===== config.mk =====
export PLATFORM = asap7
export DESIGN_NAME = mem_port_arbiter
export DESIGN_NICKNAME = d
export VERILOG_FILES = /design/src/rtl/mem_port_arbiter.sv
export SDC_FILE = /design/constraint.sdc
export NUM_CORES = 1
export LEC_CHECK = 0
export ABC_AREA = 1
export BUFFER_PORTS_ARGS = -buffer_cell BUFx4_ASAP7_75t_R
export CAP_MARGIN = 20
export CORE_MARGIN = 1
export CORE_UTILIZATION = 45
export CORNER = TC
export CTS_BUF_LIST = BUFx2_ASAP7_75t_R
export CTS_CLUSTER_DIAMETER = 30
export DETAILED_ROUTE_END_ITERATION = 12
export GPL_TIMING_DRIVEN = 1
export HOLD_SLACK_MARGIN = 6.0
export MAX_ROUTING_LAYER = M5
export PLACE_DENSITY = 0.82
export SLEW_MARGIN = 20
export SYNTH_ARGS = -nofsm -noshare
export SYNTH_HDL_FRONTEND = slang
export SYNTH_SLANG_ARGS = --single-unit

===== constraint.sdc =====
# times in ps, capacitances in fF
create_clock -name clk -period 244 [get_ports clk]
set_clock_uncertainty 5 [all_clocks]
set_input_delay 24.4 -clock clk [delete_from_list [all_inputs] [get_ports clk]]
set_output_delay 24.4 -clock clk [all_outputs]
set_load 1 [all_outputs]

===== src/rtl/mem_port_arbiter.sv =====
// Arbiter sharing one single-ported memory between instruction fetch and load/store.
// Data has priority; a starvation counter forces a fetch grant after STARVE_MAX data grants.
module mem_port_arbiter #(
    parameter int ADDR_W     = 32,
    parameter int DATA_W     = 32,
    parameter int STARVE_MAX = 4
) (
    input  logic              clk,
    input  logic              rst,
    input  logic              if_req_i,
    input  logic [ADDR_W-1:0] if_addr_i,
    output logic [DATA_W-1:0] if_rdata_o,
    output logic              if_ack_o,
    input  logic              d_req_i,
    input  logic              d_we_i,
    input  logic [ADDR_W-1:0] d_addr_i,
    input  logic [DATA_W-1:0] d_wdata_i,
    input  logic [3:0]        d_be_i,
    output logic [DATA_W-1:0] d_rdata_o,
    output logic              d_ack_o,
    output logic              mem_req_o,
    output logic              mem_we_o,
    output logic [ADDR_W-1:0] mem_addr_o,
    output logic [DATA_W-1:0] mem_wdata_o,
    output logic [3:0]        mem_be_o,
    input  logic [DATA_W-1:0] mem_rdata_i,
    input  logic              mem_ack_i,
    output logic              if_stall_o,
    output logic              d_stall_o,
    output logic [1:0]        dbg_state_o,
    output logic [3:0]        dbg_starve_cnt_o
);

    // Handshake: a requester holds req until its one-cycle ack; mem_req_o and all
    // mem_* outputs stay stable from grant until the single-cycle mem_ack_i pulse.

    typedef enum logic [1:0] {IDLE, I_BUSY, D_BUSY, RESP} state_e;

    localparam logic [3:0] STARVE_LIM = 4'(STARVE_MAX);

    state_e            state_q, state_d;
    logic              mem_req_q, mem_req_d;
    logic              mem_we_q, mem_we_d;
    logic [ADDR_W-1:0] mem_addr_q, mem_addr_d;
    logic [DATA_W-1:0] mem_wdata_q, mem_wdata_d;
    logic [3:0]        mem_be_q, mem_be_d;
    logic [DATA_W-1:0] if_rdata_q, if_rdata_d;
    logic [DATA_W-1:0] d_rdata_q, d_rdata_d;
    logic              if_ack_q, if_ack_d;
    logic              d_ack_q, d_ack_d;
    logic [3:0]        starve_q, starve_d;
    logic              d_grant;

    always_comb begin
        state_d     = state_q;
        mem_req_d   = mem_req_q;
        mem_we_d    = mem_we_q;
        mem_addr_d  = mem_addr_q;
        mem_wdata_d = mem_wdata_q;
        mem_be_d    = mem_be_q;
        if_rdata_d  = if_rdata_q;
        d_rdata_d   = d_rdata_q;
        if_ack_d    = 1'b0;
        d_ack_d     = 1'b0;
        starve_d    = starve_q;
        d_grant     = 1'b0;

        case (state_q)
            IDLE: begin
                // Requests are only sampled here; nothing is remembered across cycles.
                d_grant = d_req_i && (!if_req_i || (starve_q < STARVE_LIM));
                if (d_grant) begin
                    state_d     = D_BUSY;
                    mem_req_d   = 1'b1;
                    mem_we_d    = d_we_i;
                    mem_addr_d  = d_addr_i;
                    mem_wdata_d = d_wdata_i;
                    mem_be_d    = d_we_i ? d_be_i : 4'hF;
                    if (!if_req_i) begin
                        starve_d = 4'd0;
                    end else if (starve_q < STARVE_LIM) begin
                        starve_d = starve_q + 4'd1;
                    end
                end else if (if_req_i) begin
                    state_d     = I_BUSY;
                    mem_req_d   = 1'b1;
                    mem_we_d    = 1'b0;
                    mem_addr_d  = if_addr_i;
                    mem_wdata_d = '0;
                    mem_be_d    = 4'hF;
                    starve_d    = 4'd0;
                end
            end
            I_BUSY, D_BUSY: begin
                if (mem_ack_i) begin
                    mem_req_d = 1'b0;
                    state_d   = RESP;
                    if (state_q == D_BUSY) begin
                        d_rdata_d = mem_rdata_i;
                        d_ack_d   = 1'b1;
                    end else begin
                        if_rdata_d = mem_rdata_i;
                        if_ack_d   = 1'b1;
                    end
                end
            end
            RESP:    state_d = IDLE;
            default: state_d = IDLE;
        endcase
    end

    always_ff @(posedge clk or negedge rst) begin
        if (!rst) begin
            state_q     <= IDLE;
            mem_req_q   <= 1'b0;
            mem_we_q    <= 1'b0;
            mem_addr_q  <= '0;
            mem_wdata_q <= '0;
            mem_be_q    <= 4'h0;
            if_rdata_q  <= '0;
            d_rdata_q   <= '0;
            if_ack_q    <= 1'b0;
            d_ack_q     <= 1'b0;
            starve_q    <= 4'd0;
        end else begin
            state_q     <= state_d;
            mem_req_q   <= mem_req_d;
            mem_we_q    <= mem_we_d;
            mem_addr_q  <= mem_addr_d;
            mem_wdata_q <= mem_wdata_d;
            mem_be_q    <= mem_be_d;
            if_rdata_q  <= if_rdata_d;
            d_rdata_q   <= d_rdata_d;
            if_ack_q    <= if_ack_d;
            d_ack_q     <= d_ack_d;
            starve_q    <= starve_d;
        end
    end

    assign mem_req_o        = mem_req_q;
    assign mem_we_o         = mem_we_q;
    assign mem_addr_o       = mem_addr_q;
    assign mem_wdata_o      = mem_wdata_q;
    assign mem_be_o         = mem_be_q;
    assign if_rdata_o       = if_rdata_q;
    assign d_rdata_o        = d_rdata_q;
    assign if_ack_o         = if_ack_q;
    assign d_ack_o          = d_ack_q;
    // Stalls are the only combinational input-to-output paths.
    assign if_stall_o       = if_req_i & ~if_ack_q;
    assign d_stall_o        = d_req_i & ~d_ack_q;
    assign dbg_state_o      = state_q;
    assign dbg_starve_cnt_o = starve_q;

endmodule


* Yosys cells after proc, flatten, opt, wreduce, memory -nomap -nowiden
Cells that the tools add are included.
** Operators by class
- Add/subtract/negate cells :: 1
- Reductions and logical operators :: 13
- $lt $le $gt $ge :: 1
- Multiplexer cells :: 27
- Bitwise logic cells :: 5
- Equal/unequal tests :: 6
** Operators with widths (count)
- $mux W32 :: 4
- $mux W4 :: 7
- $reduce_and A3 Y1 :: 4
- $mux W1 :: 11
- $mux W2 :: 3
- $ne A3 B3 Y1 const B :: 2
- $pmux W2 S3 :: 1
- $add A4 B1 Y4 const B :: 1
- $eq A2 B2 Y1 const B :: 2
- $lt A4 B3 Y1 const B :: 1
- $reduce_and A2 Y1 :: 2
- $reduce_bool A2 Y1 :: 2
- $not A1 Y1 :: 3
- $and A1 B1 Y1 :: 2
- $eq A2 B1 Y1 const B :: 1
- $logic_not A2 Y1 :: 1
- $ne A2 B2 Y1 const B :: 1
- $pmux W1 S2 :: 1
- $reduce_or A2 Y1 :: 1
- $logic_and A1 B1 Y1 :: 1
- $logic_not A1 Y1 :: 1
- $logic_or A1 B1 Y1 :: 1
** Word-level totals
- Output and inout port bits :: 144
- Input port bits :: 138
- Logic and storage cells :: 64
- Register bits :: 142

* Logic depth before layout (Yosys ltp)
Gate-level depths: netlist of run 1.
- Depth after elaboration :: 5
- Gate-level depth with buffers :: 7
- Mapped depth without buffers :: 5

* Worst setup path before layout of run 1
No wires, ideal clock.
- Path type :: register to register
- Start :: reg state_q[1] (netlist: dbg_state_o[1])
- End :: reg mem_addr_q[13] (netlist: mem_addr_o[13])
- Period minus slack after synthesis :: 240.5 ps
- Arrival time :: 211.2 ps
- Stages on the path, launching flop included :: 7
- Slack :: 3.5 ps
- Cell sequence :: DFFASRHQNx1 -> BUFx6f -> AND2x2 -> NAND2x1 -> BUFx4f -> NAND2x1 -> OAI21x1
** On the way
- Cells in the longest elaborated chain, start to end :: 2
** Ends and longest elaborated chain
- start, declared :: line 41 : state_e state_q, state_d;
- start signal, assigned :: line 126 : state_q <= state_d;
- $logic_not A2 Y1 :: line 68 : case (state_q)
- $reduce_and A2 Y1 (no source line)
- end signal, assigned :: line 129 : mem_addr_q <= mem_addr_d;
- end, declared :: line 44 : logic [ADDR_W-1:0] mem_addr_q, mem_addr_d;
No other way between the ends.
A chain may end at the register's enable or synchronous reset.

* Worst setup path in the final report of run 1
- Start :: reg state_q[0] (netlist: dbg_state_o[0])
- End :: reg mem_wdata_q[9] (netlist: mem_wdata_o[9])
** On the way
- Cells in the longest elaborated chain, start to end :: 2
** Ends and longest elaborated chain
- $logic_not A2 Y1 :: line 68
- $reduce_and A2 Y1 (no source line)
- end signal, assigned :: line 130 : mem_wdata_q <= mem_wdata_d;
- end, declared :: line 45 : logic [DATA_W-1:0] mem_wdata_q, mem_wdata_d;
No other way between the ends.

==> flow_summary.json, run 1 <==
{
  "clock_path_buffers": 2,
  "grt_setup_unrepaired": "true",
  "synthTopCellsByArea": "DFFASRHQNx1_ASAP7_75t_R, OAI21x1_ASAP7_75t_R, NAND2x1_ASAP7_75t_R, INVx1_ASAP7_75t_R, NOR2x1_ASAP7_75t_R",
  "synth_most_common_cell": "INVx1_ASAP7_75t_R",
  "dr_total_vias": 11220,
  "setup-tns-final_ps": -0.7163,
  "die_width_um": 17.02,
  "clock_network_latency_to_the_later_pin_of_the_worst_skew_pair_ps": 87,
  "cp-end-kind": "flop",
  "place_hpwl_um": 1807,
  "postSynthCellCount": 727,
  "stdcell_area_um2": 187.3,
  "final_stage_net_count": 1867,
  "critPathArrivalTime_ps": 310,
  "final_max_slew_viols": 0,
  "die_area_um2": 289.6,
  "timing.critical_path.slowest_stage_cell": "DFFASRHQNx1_ASAP7_75t_R",
  "worst_path_cell_chain": "BUFx3 -> NAND2x2 -> NOR2x2 -> BUFx6f -> NOR2x1 -> AO21x1",
  "dieHeight_um": 17.02,
  "placementRows": 55,
  "synth_warn": 1,
  "power.internal_mw": 2.402,
  "yosysTopAreaCellShare_pct": 52.66,
  "place_area_um2": 139.4,
  "final.min_clock_period_ps": 244.4,
  "path_buf_inv": 2,
  "period_share_pct": 100.2,
  "areaGrowthSynthToFinish_pct": 84.56,
  "antenna_cells": 0,
  "area_of_the_mapped_netlist_um2": 101.5,
  "worstSetupStartpointType": "flop",
  "nFillCells": 740,
  "dp_worst_setup_slack_ps": -3.741,
  "initial_detailed_routing_violation_count": 183,
  "cts_bufs_inserted": 17,
  "cpLargestDelayFamily": "flip-flops",
  "initial_utilization_pct": 45.70,
  "timing.critical_path.slowest_cell_delay_ps": 72,
  "top_level_ports": 282,
  "finalWorstSetupSlack_ps": -0.4093,
  "root_buffer": "BUFx2_ASAP7_75t_R",
  "synth-main-ff-cell": "DFFASRHQNx1_ASAP7_75t_R",
  "detail_route.drc_violations": 0,
  "timing_hold_violations_final": 0,
  "synth.distinct_cells": 22,
  "synth_commonest_cells": "INVx1_ASAP7_75t_R, DFFASRHQNx1_ASAP7_75t_R, OAI21x1_ASAP7_75t_R",
  "p_sw_share_pct": 40.35,
  "grt.total_usage_pct": 15.21,
  "comb_power_share_pct": 59.2,
  "detailedRoute.firstPassIterationCount": 4,
  "grt_first_pass_wirelength_um": 4325,
  "clock_tree_from_tritoncts": "done",
  "post-synth-top-area-cell": "DFFASRHQNx1_ASAP7_75t_R",
  "postSynthRegisterBits": 141,
  "core_footprint_um2": 222.1,
  "worst_slew_pin_slew_ps": 223.9,
  "drive_gt1_share_pct": 53.36,
  "cellLeakagePower_nw": 145.9,
  "worst_slew_margin_rel_pct": 30.03,
  "power_frac_seq_pct": 30.9,
  "postSynth.asyncResetShare_pct": 100.0,
  "cts_sinks": 141,
  "setup_viol": 3,
  "cp.required_ps": 309,
  "cellPowerDensity_nw_per_um2": 21500,
  "first_global_vias": 8899,
  "critPathMaxFanout": 14,
  "detail-route-antenna-nets": 0,
  "status": "finished with violations",
  "synth_area_per_cell_um2": 0.1396,
  "failed_checks": "setup timing",
  "vdd.ir_drop.worst_mv": 7.777,
  "fmax_ghz": 4.092,
  "hold_path.class": "in2reg",
  "avgRoutedWirePerCell_um": 2.136,
  "classification_of_the_worst_setup_path": "reg2reg",
  "clock_power_share_pct": 9.9,
  "grt_max_degree": 46,
  "global_route.overflow_total": 0,
  "htree_levels": 4,
  "finalWeightedCongestion": 0.5884,
  "clk_transition_reported_paths_ps": 43,
  "routed_via_density": 6.061,
  "synth-seq-area-share_pct": 52.66,
  "portBuffers": 280,
  "postRouteWirelength_um": 3953,
  "switching_power_mw": 1.625,
  "cap_violations": 0
}
[area by class of cell]
cell class	instances	area [µm²]	share of cell area, %
sequential	141	53.45	28.53
tie	142	6.211	3.315
clock inverter	14	1.997	1.066
inverter	186	8.252	4.405
multi-input combinational	363	36.83	19.66
clock buffer	17	1.239	0.6615
timing repair buffer	878	76.15	40.65
tap	110	3.208	1.712
[worst paths after layout]
check                                           start                    endpoint  slack (ps)  cells past startpoint
max reg2reg                dbg_state_o[0]$_DFFE_PN0P_  mem_wdata_o[9]$_DFFE_PN0P_        -0.4                      6
min in group asynchronous                         rst  mem_addr_o[27]$_DFFE_PN0P_          27                      5
max                        dbg_state_o[0]$_DFFE_PN0P_  mem_wdata_o[9]$_DFFE_PN0P_        -0.4                      6
max in group asynchronous                         rst   d_rdata_o[29]$_DFFE_PN0P_         142                      5
min reg2reg                     mem_req_o$_DFFE_PN0P_       mem_req_o$_DFFE_PN0P_          54                      1
min                                     if_addr_i[14]  mem_addr_o[14]$_DFFE_PN0P_          16                      6
[layer usage]
layer | track usage (%) | part of all wire, % | wire length, µm | up-vias
M7 | - | 0 | 0 | -
M6 | - | 0 | 0 | 0
M5 | 4.285 | 5.9 | 232 | 0
M4 | 3.972 | 12 | 488 | 215
M3 | 23.93 | 54 | 2132 | 1099
M2 | 25.14 | 28 | 1100 | 5890
M1 | - | - | - | 4015
[cells by family after synthesis]
kind of cell	share of synthesized area (%)
and+or+nand+nor	16.27
other	0.08618
DFF	52.66
AOI/OAI and AO/OA	19.39
buffers and inverters	11.59
[power groups by stage]
stage               clock network [mW]  logic [mW]  registers, mW
floorplan                            0        1.21           1.24
global placement                     0        1.96           1.25
detailed placement                   0        1.97           1.26
CTS                              0.395        2.08           1.23
global route                     0.418        2.46           1.26
finish                           0.398        2.38           1.25
[worst register-to-register path, stage delays in order, from the launching register on]
cell                     delay, ps
DFFASRHQNx1_ASAP7_75t_R         72
BUFx3_ASAP7_75t_R               29
NAND2x2_ASAP7_75t_R             19
NOR2x2_ASAP7_75t_R              28
BUFx6f_ASAP7_75t_R              37
NOR2x1_ASAP7_75t_R              21
AO21x1_ASAP7_75t_R              20
[sequential cells by signal, indices dropped and copies added (netlist names)]
signal / flops
d_ack_o: 1
d_rdata_o: 32
dbg_starve_cnt_o: 3
dbg_state_o: 2
if_ack_o: 1
if_rdata_o: 32
mem_addr_o: 32
mem_be_o: 4
mem_req_o: 1
mem_wdata_o: 32
mem_we_o: 1
[per-stage QoR]
| step | util, % | std cells | power, mW | hold WS, ps |
|---|---|---|---|---|
| final | 84.34 | 1851 | 4.028 | 16.43 |
| after global placement | 62.77 | 1244 | 3.207 | 47.52 |
| after detailed placement | 62.77 | 1244 | 3.229 | 46.85 |
| after floorplan | - | 867 | 2.449 | -1.763 |
| after CTS | 72.96 | 1539 | 3.705 | -49.76 |
| after global routing | 84.34 | 1851 | 4.135 | 8.184 |
[cell usage in the layout (no fill, tap or decap), types with 2 or more instances in the layout]
cell type,Yosys,layout
NAND2x2_ASAP7_75t_R,2,8
INVx5_ASAP7_75t_R,0,3
INVx2_ASAP7_75t_R,4,4
NOR2x1_ASAP7_75t_R,71,70
DFFASRHQNx1_ASAP7_75t_R,141,141
NAND2x1_ASAP7_75t_R,103,97
BUFx10_ASAP7_75t_R,0,3
OR3x1_ASAP7_75t_R,4,3
AOI21x1_ASAP7_75t_R,8,8
BUFx12f_ASAP7_75t_R,0,8
AND2x2_ASAP7_75t_R,3,2
BUFx4_ASAP7_75t_R,0,275
AO21x1_ASAP7_75t_R,32,32
TIEHIx1_ASAP7_75t_R,1,141
BUFx3_ASAP7_75t_R,12,23
INVx4_ASAP7_75t_R,0,4
BUFx2_ASAP7_75t_R,13,567
INVx3_ASAP7_75t_R,0,3
OAI21x1_ASAP7_75t_R,133,133
NOR2x2_ASAP7_75t_R,1,3
BUFx24_ASAP7_75t_R,0,2
OAI22x1_ASAP7_75t_R,2,2
CKINVDCx5p33_ASAP7_75t_R,0,2
BUFx6f_ASAP7_75t_R,10,14
INVx1_ASAP7_75t_R,182,181
BUFx4f_ASAP7_75t_R,1,3
INVx6_ASAP7_75t_R,0,2
[timing repair]
item / CTS / global route
hold endpoints to repair: 184 / 99
endpoints found under the setup margin: 40 / 108
gates resized for setup: 3 / 53
cloned: 0 / 8
pin swaps: 1 / 4
setup buffers: 7 / 11
hold buffers: 257 / 293
Note: power is estimated with default switching activity, not from simulation.
==> inputs of run 2 (changes only) <==
Settings changed: SETUP_SLACK_MARGIN from default to 2.0.
==> flow_summary.json, run 2 (synthesis results as in run 1) <==
{
  "first_global_vias": 8922,
  "htree_levels": 4,
  "initial_detailed_routing_violation_count": 123,
  "classification_of_the_worst_setup_path": "reg2reg",
  "final_core_util_pct": 84.38,
  "cp.required_ps": 321,
  "postRouteWirelength_um": 3954,
  "status": "finished with violations",
  "avgRoutedWirePerCell_um": 2.138,
  "die_width_um": 17.02,
  "placementRows": 55,
  "r2r_slack_ps": -7,
  "worstSetupStartpointType": "flop",
  "clock_network_latency_to_the_later_pin_of_the_worst_skew_pair_ps": 86,
  "detailedRoute.firstPassIterationCount": 4,
  "dr_total_vias": 11110,
  "global_route.overflow_total": 0,
  "worst_slew_margin_rel_pct": 34.79,
  "grt_first_pass_wirelength_um": 4345,
  "top_level_ports": 282,
  "grt_setup_unrepaired": "true",
  "areaGrowthSynthToFinish_pct": 84.65,
  "clk_transition_reported_paths_ps": 40,
  "finalWorstSetupSlack_ps": -6.579,
  "cap_violations": 0,
  "routed_via_density": 6.008,
  "final.min_clock_period_ps": 250.6,
  "place_hpwl_um": 1807,
  "dieHeight_um": 17.02,
  "grt_max_degree": 46,
  "worst_slew_pin_slew_ps": 208.7,
  "critPathMaxFanout": 15,
  "detail_route.drc_violations": 0,
  "cts_bufs_inserted": 17,
  "most-common-layout-cells": "BUFx2_ASAP7_75t_R, BUFx4_ASAP7_75t_R, INVx1_ASAP7_75t_R",
  "finalWeightedCongestion": 0.5884,
  "root_buffer": "BUFx2_ASAP7_75t_R",
  "die_area_um2": 289.6,
  "grt.total_usage_pct": 15.27,
  "cts_sinks": 141,
  "hold-worst-slack_ps": 13.29,
  "cellLeakagePower_nw": 145.9,
  "antenna_cells": 0,
  "post-layout-total-power_mw": 4.035,
  "core_footprint_um2": 222.1,
  "clock_path_buffers": 2,
  "clock_tree_from_tritoncts": "done",
  "fmax_ghz": 3.991,
  "drive_gt1_share_pct": 53.82,
  "detail-route-antenna-nets": 0,
  "initial_utilization_pct": 45.70,
  "timing_hold_violations_final": 0,
  "final_max_slew_viols": 0,
  "critPathArrivalTime_ps": 327,
  "setup-tns-final_ps": -41.43,
  "vdd.ir_drop.worst_mv": 7.676,
  "cellPowerDensity_nw_per_um2": 21530,
  "period_share_pct": 102.7,
  "final_stage_net_count": 1865,
  "cp-end-kind": "flop",
  "layout.cells.most_common": "BUFx2_ASAP7_75t_R",
  "portBuffers": 280,
  "setup_viol": 16,
  "hold_path.class": "in2reg",
  "failed_checks": "setup timing"
}
[run 2: cell types whose count changed in the layout (fill, tap and decap cells not counted), moves of 2 or more]
cell / previous run / this run
BUFx4_ASAP7_75t_R: 275 / 273
BUFx2_ASAP7_75t_R: 567 / 565
BUFx4f_ASAP7_75t_R: 3 / 5
BUFx12f_ASAP7_75t_R: 8 / 6
NAND2x2_ASAP7_75t_R: 8 / 13
BUFx6f_ASAP7_75t_R: 14 / 11
BUFx3_ASAP7_75t_R: 23 / 25
NAND2x1_ASAP7_75t_R: 97 / 92
INVx1_ASAP7_75t_R: 181 / 176
INVx2_ASAP7_75t_R: 4 / 9
[run 2: metrics by stage]
stage	area [µm²]	setup slack (ps)	std cells
4_1_cts	162.3	-0.7435	1539
6_report	187.4	-6.579	1849
2_1_floorplan	107.6	3.458	867
3_5_place_dp	139.4	-3.741	1244
3_3_place_gp	139.4	-2.047	1244
5_1_grt	187.4	-10.09	1849
[run 2: critical path, cell delays in order (launching register included)]
cell and delay (ps):
DFFASRHQNx1_ASAP7_75t_R 72, BUFx6f_ASAP7_75t_R 25, BUFx3_ASAP7_75t_R 18, OR3x2_ASAP7_75t_R 40, BUFx4f_ASAP7_75t_R 25, BUFx12f_ASAP7_75t_R 21
NAND2x1_ASAP7_75t_R 20, OAI21x1_ASAP7_75t_R 13
[run 2: layer usage]
layer | track usage, % | wire length (µm) | part of all wire [%]
M7 | - | 0 | 0
M6 | - | 0 | 0
M5 | 4.356 | 221 | 5.6
M4 | 4.068 | 489 | 12
M3 | 24.14 | 2141 | 54
M2 | 24.99 | 1102 | 28
[run 2: area by class of cell]
type	count	area [µm²]
tie cells	142	6.211
inverters	186	8.311
clock buffers	17	1.239
multi-input cells	363	37.06
flip-flops and latches	141	53.45
repair buffers	876	75.95
clock inverters	14	1.997
well taps	110	3.208
fillers	743	34.70
[run 2: worst paths after layout]
kind / endpoint / from / cells past startpoint
max: if_rdata_o[28]$_DFFE_PN0P_ / dbg_state_o[0]$_DFFE_PN0P_ / 7
min: dbg_state_o[0]$_DFFE_PN0P_ / mem_ack_i / 6
max reg2reg: if_rdata_o[28]$_DFFE_PN0P_ / dbg_state_o[0]$_DFFE_PN0P_ / 7
min reg2reg: mem_req_o$_DFFE_PN0P_ / mem_req_o$_DFFE_PN0P_ / 1
max in group asynchronous: if_rdata_o[29]$_DFFE_PN0P_ / rst / 5
min in group asynchronous: if_rdata_o[22]$_DFFE_PN0P_ / rst / 6
[run 2: repair_timing]
item                                   CTS  global route
endpoints found under the hold margin  184            95
gates cloned                             0             7
hold buffers                           257           291
pin swaps                                3             4
setup buffers                            7            12
setup endpoints to repair               65           119
resized for setup                        8            54
[run 2: power by group]
group | leakage (nW) | internal, mW | switching, mW | total, mW
clock | 2.82 | 0.104 | 0.292 | 0.397
sequential | 23.8 | 1.10 | 0.147 | 1.25
combinational | 119 | 1.20 | 1.19 | 2.39
total | 146 | 2.41 | 1.63 | 4.04
==> inputs of run 3 (changes only) <==
Settings changed: SKIP_LAST_GASP from default to 1.
==> flow_summary.json, run 3 (synthesis results as in run 1) <==
{
  "status": "finished with violations",
  "failed_checks": "setup timing",
  "root_buffer": "BUFx2_ASAP7_75t_R",
  "m3_length_um": 2143,
  "hold_path.class": "in2reg",
  "most-common-layout-cells": "BUFx2_ASAP7_75t_R, BUFx4_ASAP7_75t_R, INVx1_ASAP7_75t_R",
  "cts_bufs_inserted": 17,
  "globalRoute.busiestLayer": "M2",
  "layout.area.seq_um2": 53.45,
  "grt_max_degree": 46,
  "wl_m2_um": 1083,
  "classification_of_the_worst_setup_path": "reg2reg",
  "area_of_the_multi_input_gates_um2": 36.60,
  "antenna_cells": 0,
  "m2_global_route_usage_pct": 25.09,
  "htree_levels": 4,
  "detail-route-antenna-nets": 0,
  "grt.total_usage_pct": 15.19,
  "detail_route.drc_violations": 0,
  "setup_viol": 13,
  "initial_utilization_pct": 45.70,
  "m4_usage_pct": 3.972,
  "worstSetupStartpointType": "flop",
  "portBuffers": 280,
  "clock_tree_from_tritoncts": "done",
  "worst_slew_margin_rel_pct": 29.98,
  "worst_slew_pin_slew_ps": 224.1,
  "wl_m4_um": 504,
  "gr-usage-m3_pct": 23.90,
  "core_footprint_um2": 222.1,
  "die_width_um": 17.02,
  "dieHeight_um": 17.02,
  "cap_violations": 0,
  "final_max_slew_viols": 0,
  "fmax_ghz": 4.012,
  "clock_network_latency_to_the_later_pin_of_the_worst_skew_pair_ps": 87,
  "global_route.overflow_total": 0,
  "final_stage_net_count": 1864,
  "cp-end-kind": "flop",
  "critPathArrivalTime_ps": 324,
  "final_core_util_pct": 84.24,
  "nFillCells": 735,
  "worstRegToRegCells": 7,
  "grt_first_pass_wirelength_um": 4323,
  "grt_setup_unrepaired": "true",
  "areaGrowthSynthToFinish_pct": 84.34,
  "timing_hold_violations_final": 0,
  "clk_transition_reported_paths_ps": 40,
  "finalWorstSetupSlack_ps": -5.260,
  "hold-worst-slack_ps": 16.00,
  "layout.cells.most_common": "BUFx2_ASAP7_75t_R",
  "avgRoutedWirePerCell_um": 2.147,
  "cts_sinks": 141,
  "first_global_vias": 8912,
  "period_share_pct": 102.2,
  "initial_detailed_routing_violation_count": 224,
  "critPathMaxFanout": 9,
  "dr_total_vias": 11130,
  "detailedRoute.firstPassIterationCount": 4,
  "cellPowerDensity_nw_per_um2": 21510,
  "final.min_clock_period_ps": 249.3,
  "cp.required_ps": 318,
  "min_delay_path_depth": 6,
  "cellLeakagePower_nw": 146.2,
  "postRouteWirelength_um": 3968,
  "routed_via_density": 6.022,
  "post-layout-total-power_mw": 4.026,
  "placementRows": 55,
  "place_hpwl_um": 1807,
  "drive_gt1_share_pct": 53.05,
  "die_area_um2": 289.6,
  "vdd.ir_drop.worst_mv": 7.544,
  "top_level_ports": 282,
  "place.detailed.instances": 1244,
  "final-instance-count-excl-fill": 1848,
  "clock_path_buffers": 2,
  "finalWeightedCongestion": 0.5884
}
## run 3: final timing paths
kind,startpoint,end,slack (ps)
setup / recovery,dbg_state_o[0]$_DFFE_PN0P_,if_rdata_o[6]$_DFFE_PN0P_,-5
hold / removal,mem_ack_i,dbg_state_o[1]$_DFFE_PN0P_,16
hold reg to reg,mem_req_o$_DFFE_PN0P_,mem_req_o$_DFFE_PN0P_,52
setup reg to reg,dbg_state_o[0]$_DFFE_PN0P_,if_rdata_o[6]$_DFFE_PN0P_,-5
max in group asynchronous,rst,if_rdata_o[26]$_DFFE_PN0P_,141
min in group asynchronous,rst,mem_addr_o[27]$_DFFE_PN0P_,27
## run 3: final cells by class
class	count	area share, %
Timing Repair Buffer	875	40.70
Sequential cell	141	28.56
Multi-Input combinational cell	363	19.56
Inverter	186	4.410
Tie cell	142	3.319
Tap cell	110	1.714
Clock inverter	14	1.067
Clock buffer	17	0.6623
## run 3: per-layer routing
layer / up-vias / share of wire [%]
M7: - / 0
M6: 0 / 0
M5: 0 / 6.0
M4: 213 / 13
M3: 1087 / 54
M2: 5819 / 27
M1: 4009 / -
## run 3: worst max-delay path: stages (launching register included)
cell,delay (ps)
DFFASRHQNx1_ASAP7_75t_R,72
BUFx6f_ASAP7_75t_R,26
BUFx6f_ASAP7_75t_R,17
OR3x2_ASAP7_75t_R,39
BUFx6f_ASAP7_75t_R,28
BUFx12f_ASAP7_75t_R,24
NAND2x1_ASAP7_75t_R,16
OAI21x1_ASAP7_75t_R,13
## run 3: report_power, final
group / switching, mW / internal [mW]
Sequential: 0.148 / 1.10
Clock: 0.292 / 0.104
Combinational: 1.18 / 1.20
Total: 1.62 / 2.41
## run 3: repair_timing
action,4_1_cts,5_1_grt
gates cloned,0,8
hold buffers,257,288
pin swaps,1,5
setup buffers,7,13
resized for setup,3,54
endpoints found under the hold margin,184,95
endpoints found under the setup margin,65,121
## run 3: through the flow
| step | setup TNS [ps] | cell area (µm²) | worst slack, ps |
|---|---|---|---|
| global placement | -9.696 | 139.4 | -2.047 |
| finish | -25.88 | 187.1 | -5.260 |
| global route | -149.7 | 187.1 | -9.602 |
| floorplan | 0 | 107.6 | 3.458 |
| CTS | -6.162 | 162.1 | -1.208 |
| detailed placement | -44.99 | 139.4 | -3.741 |
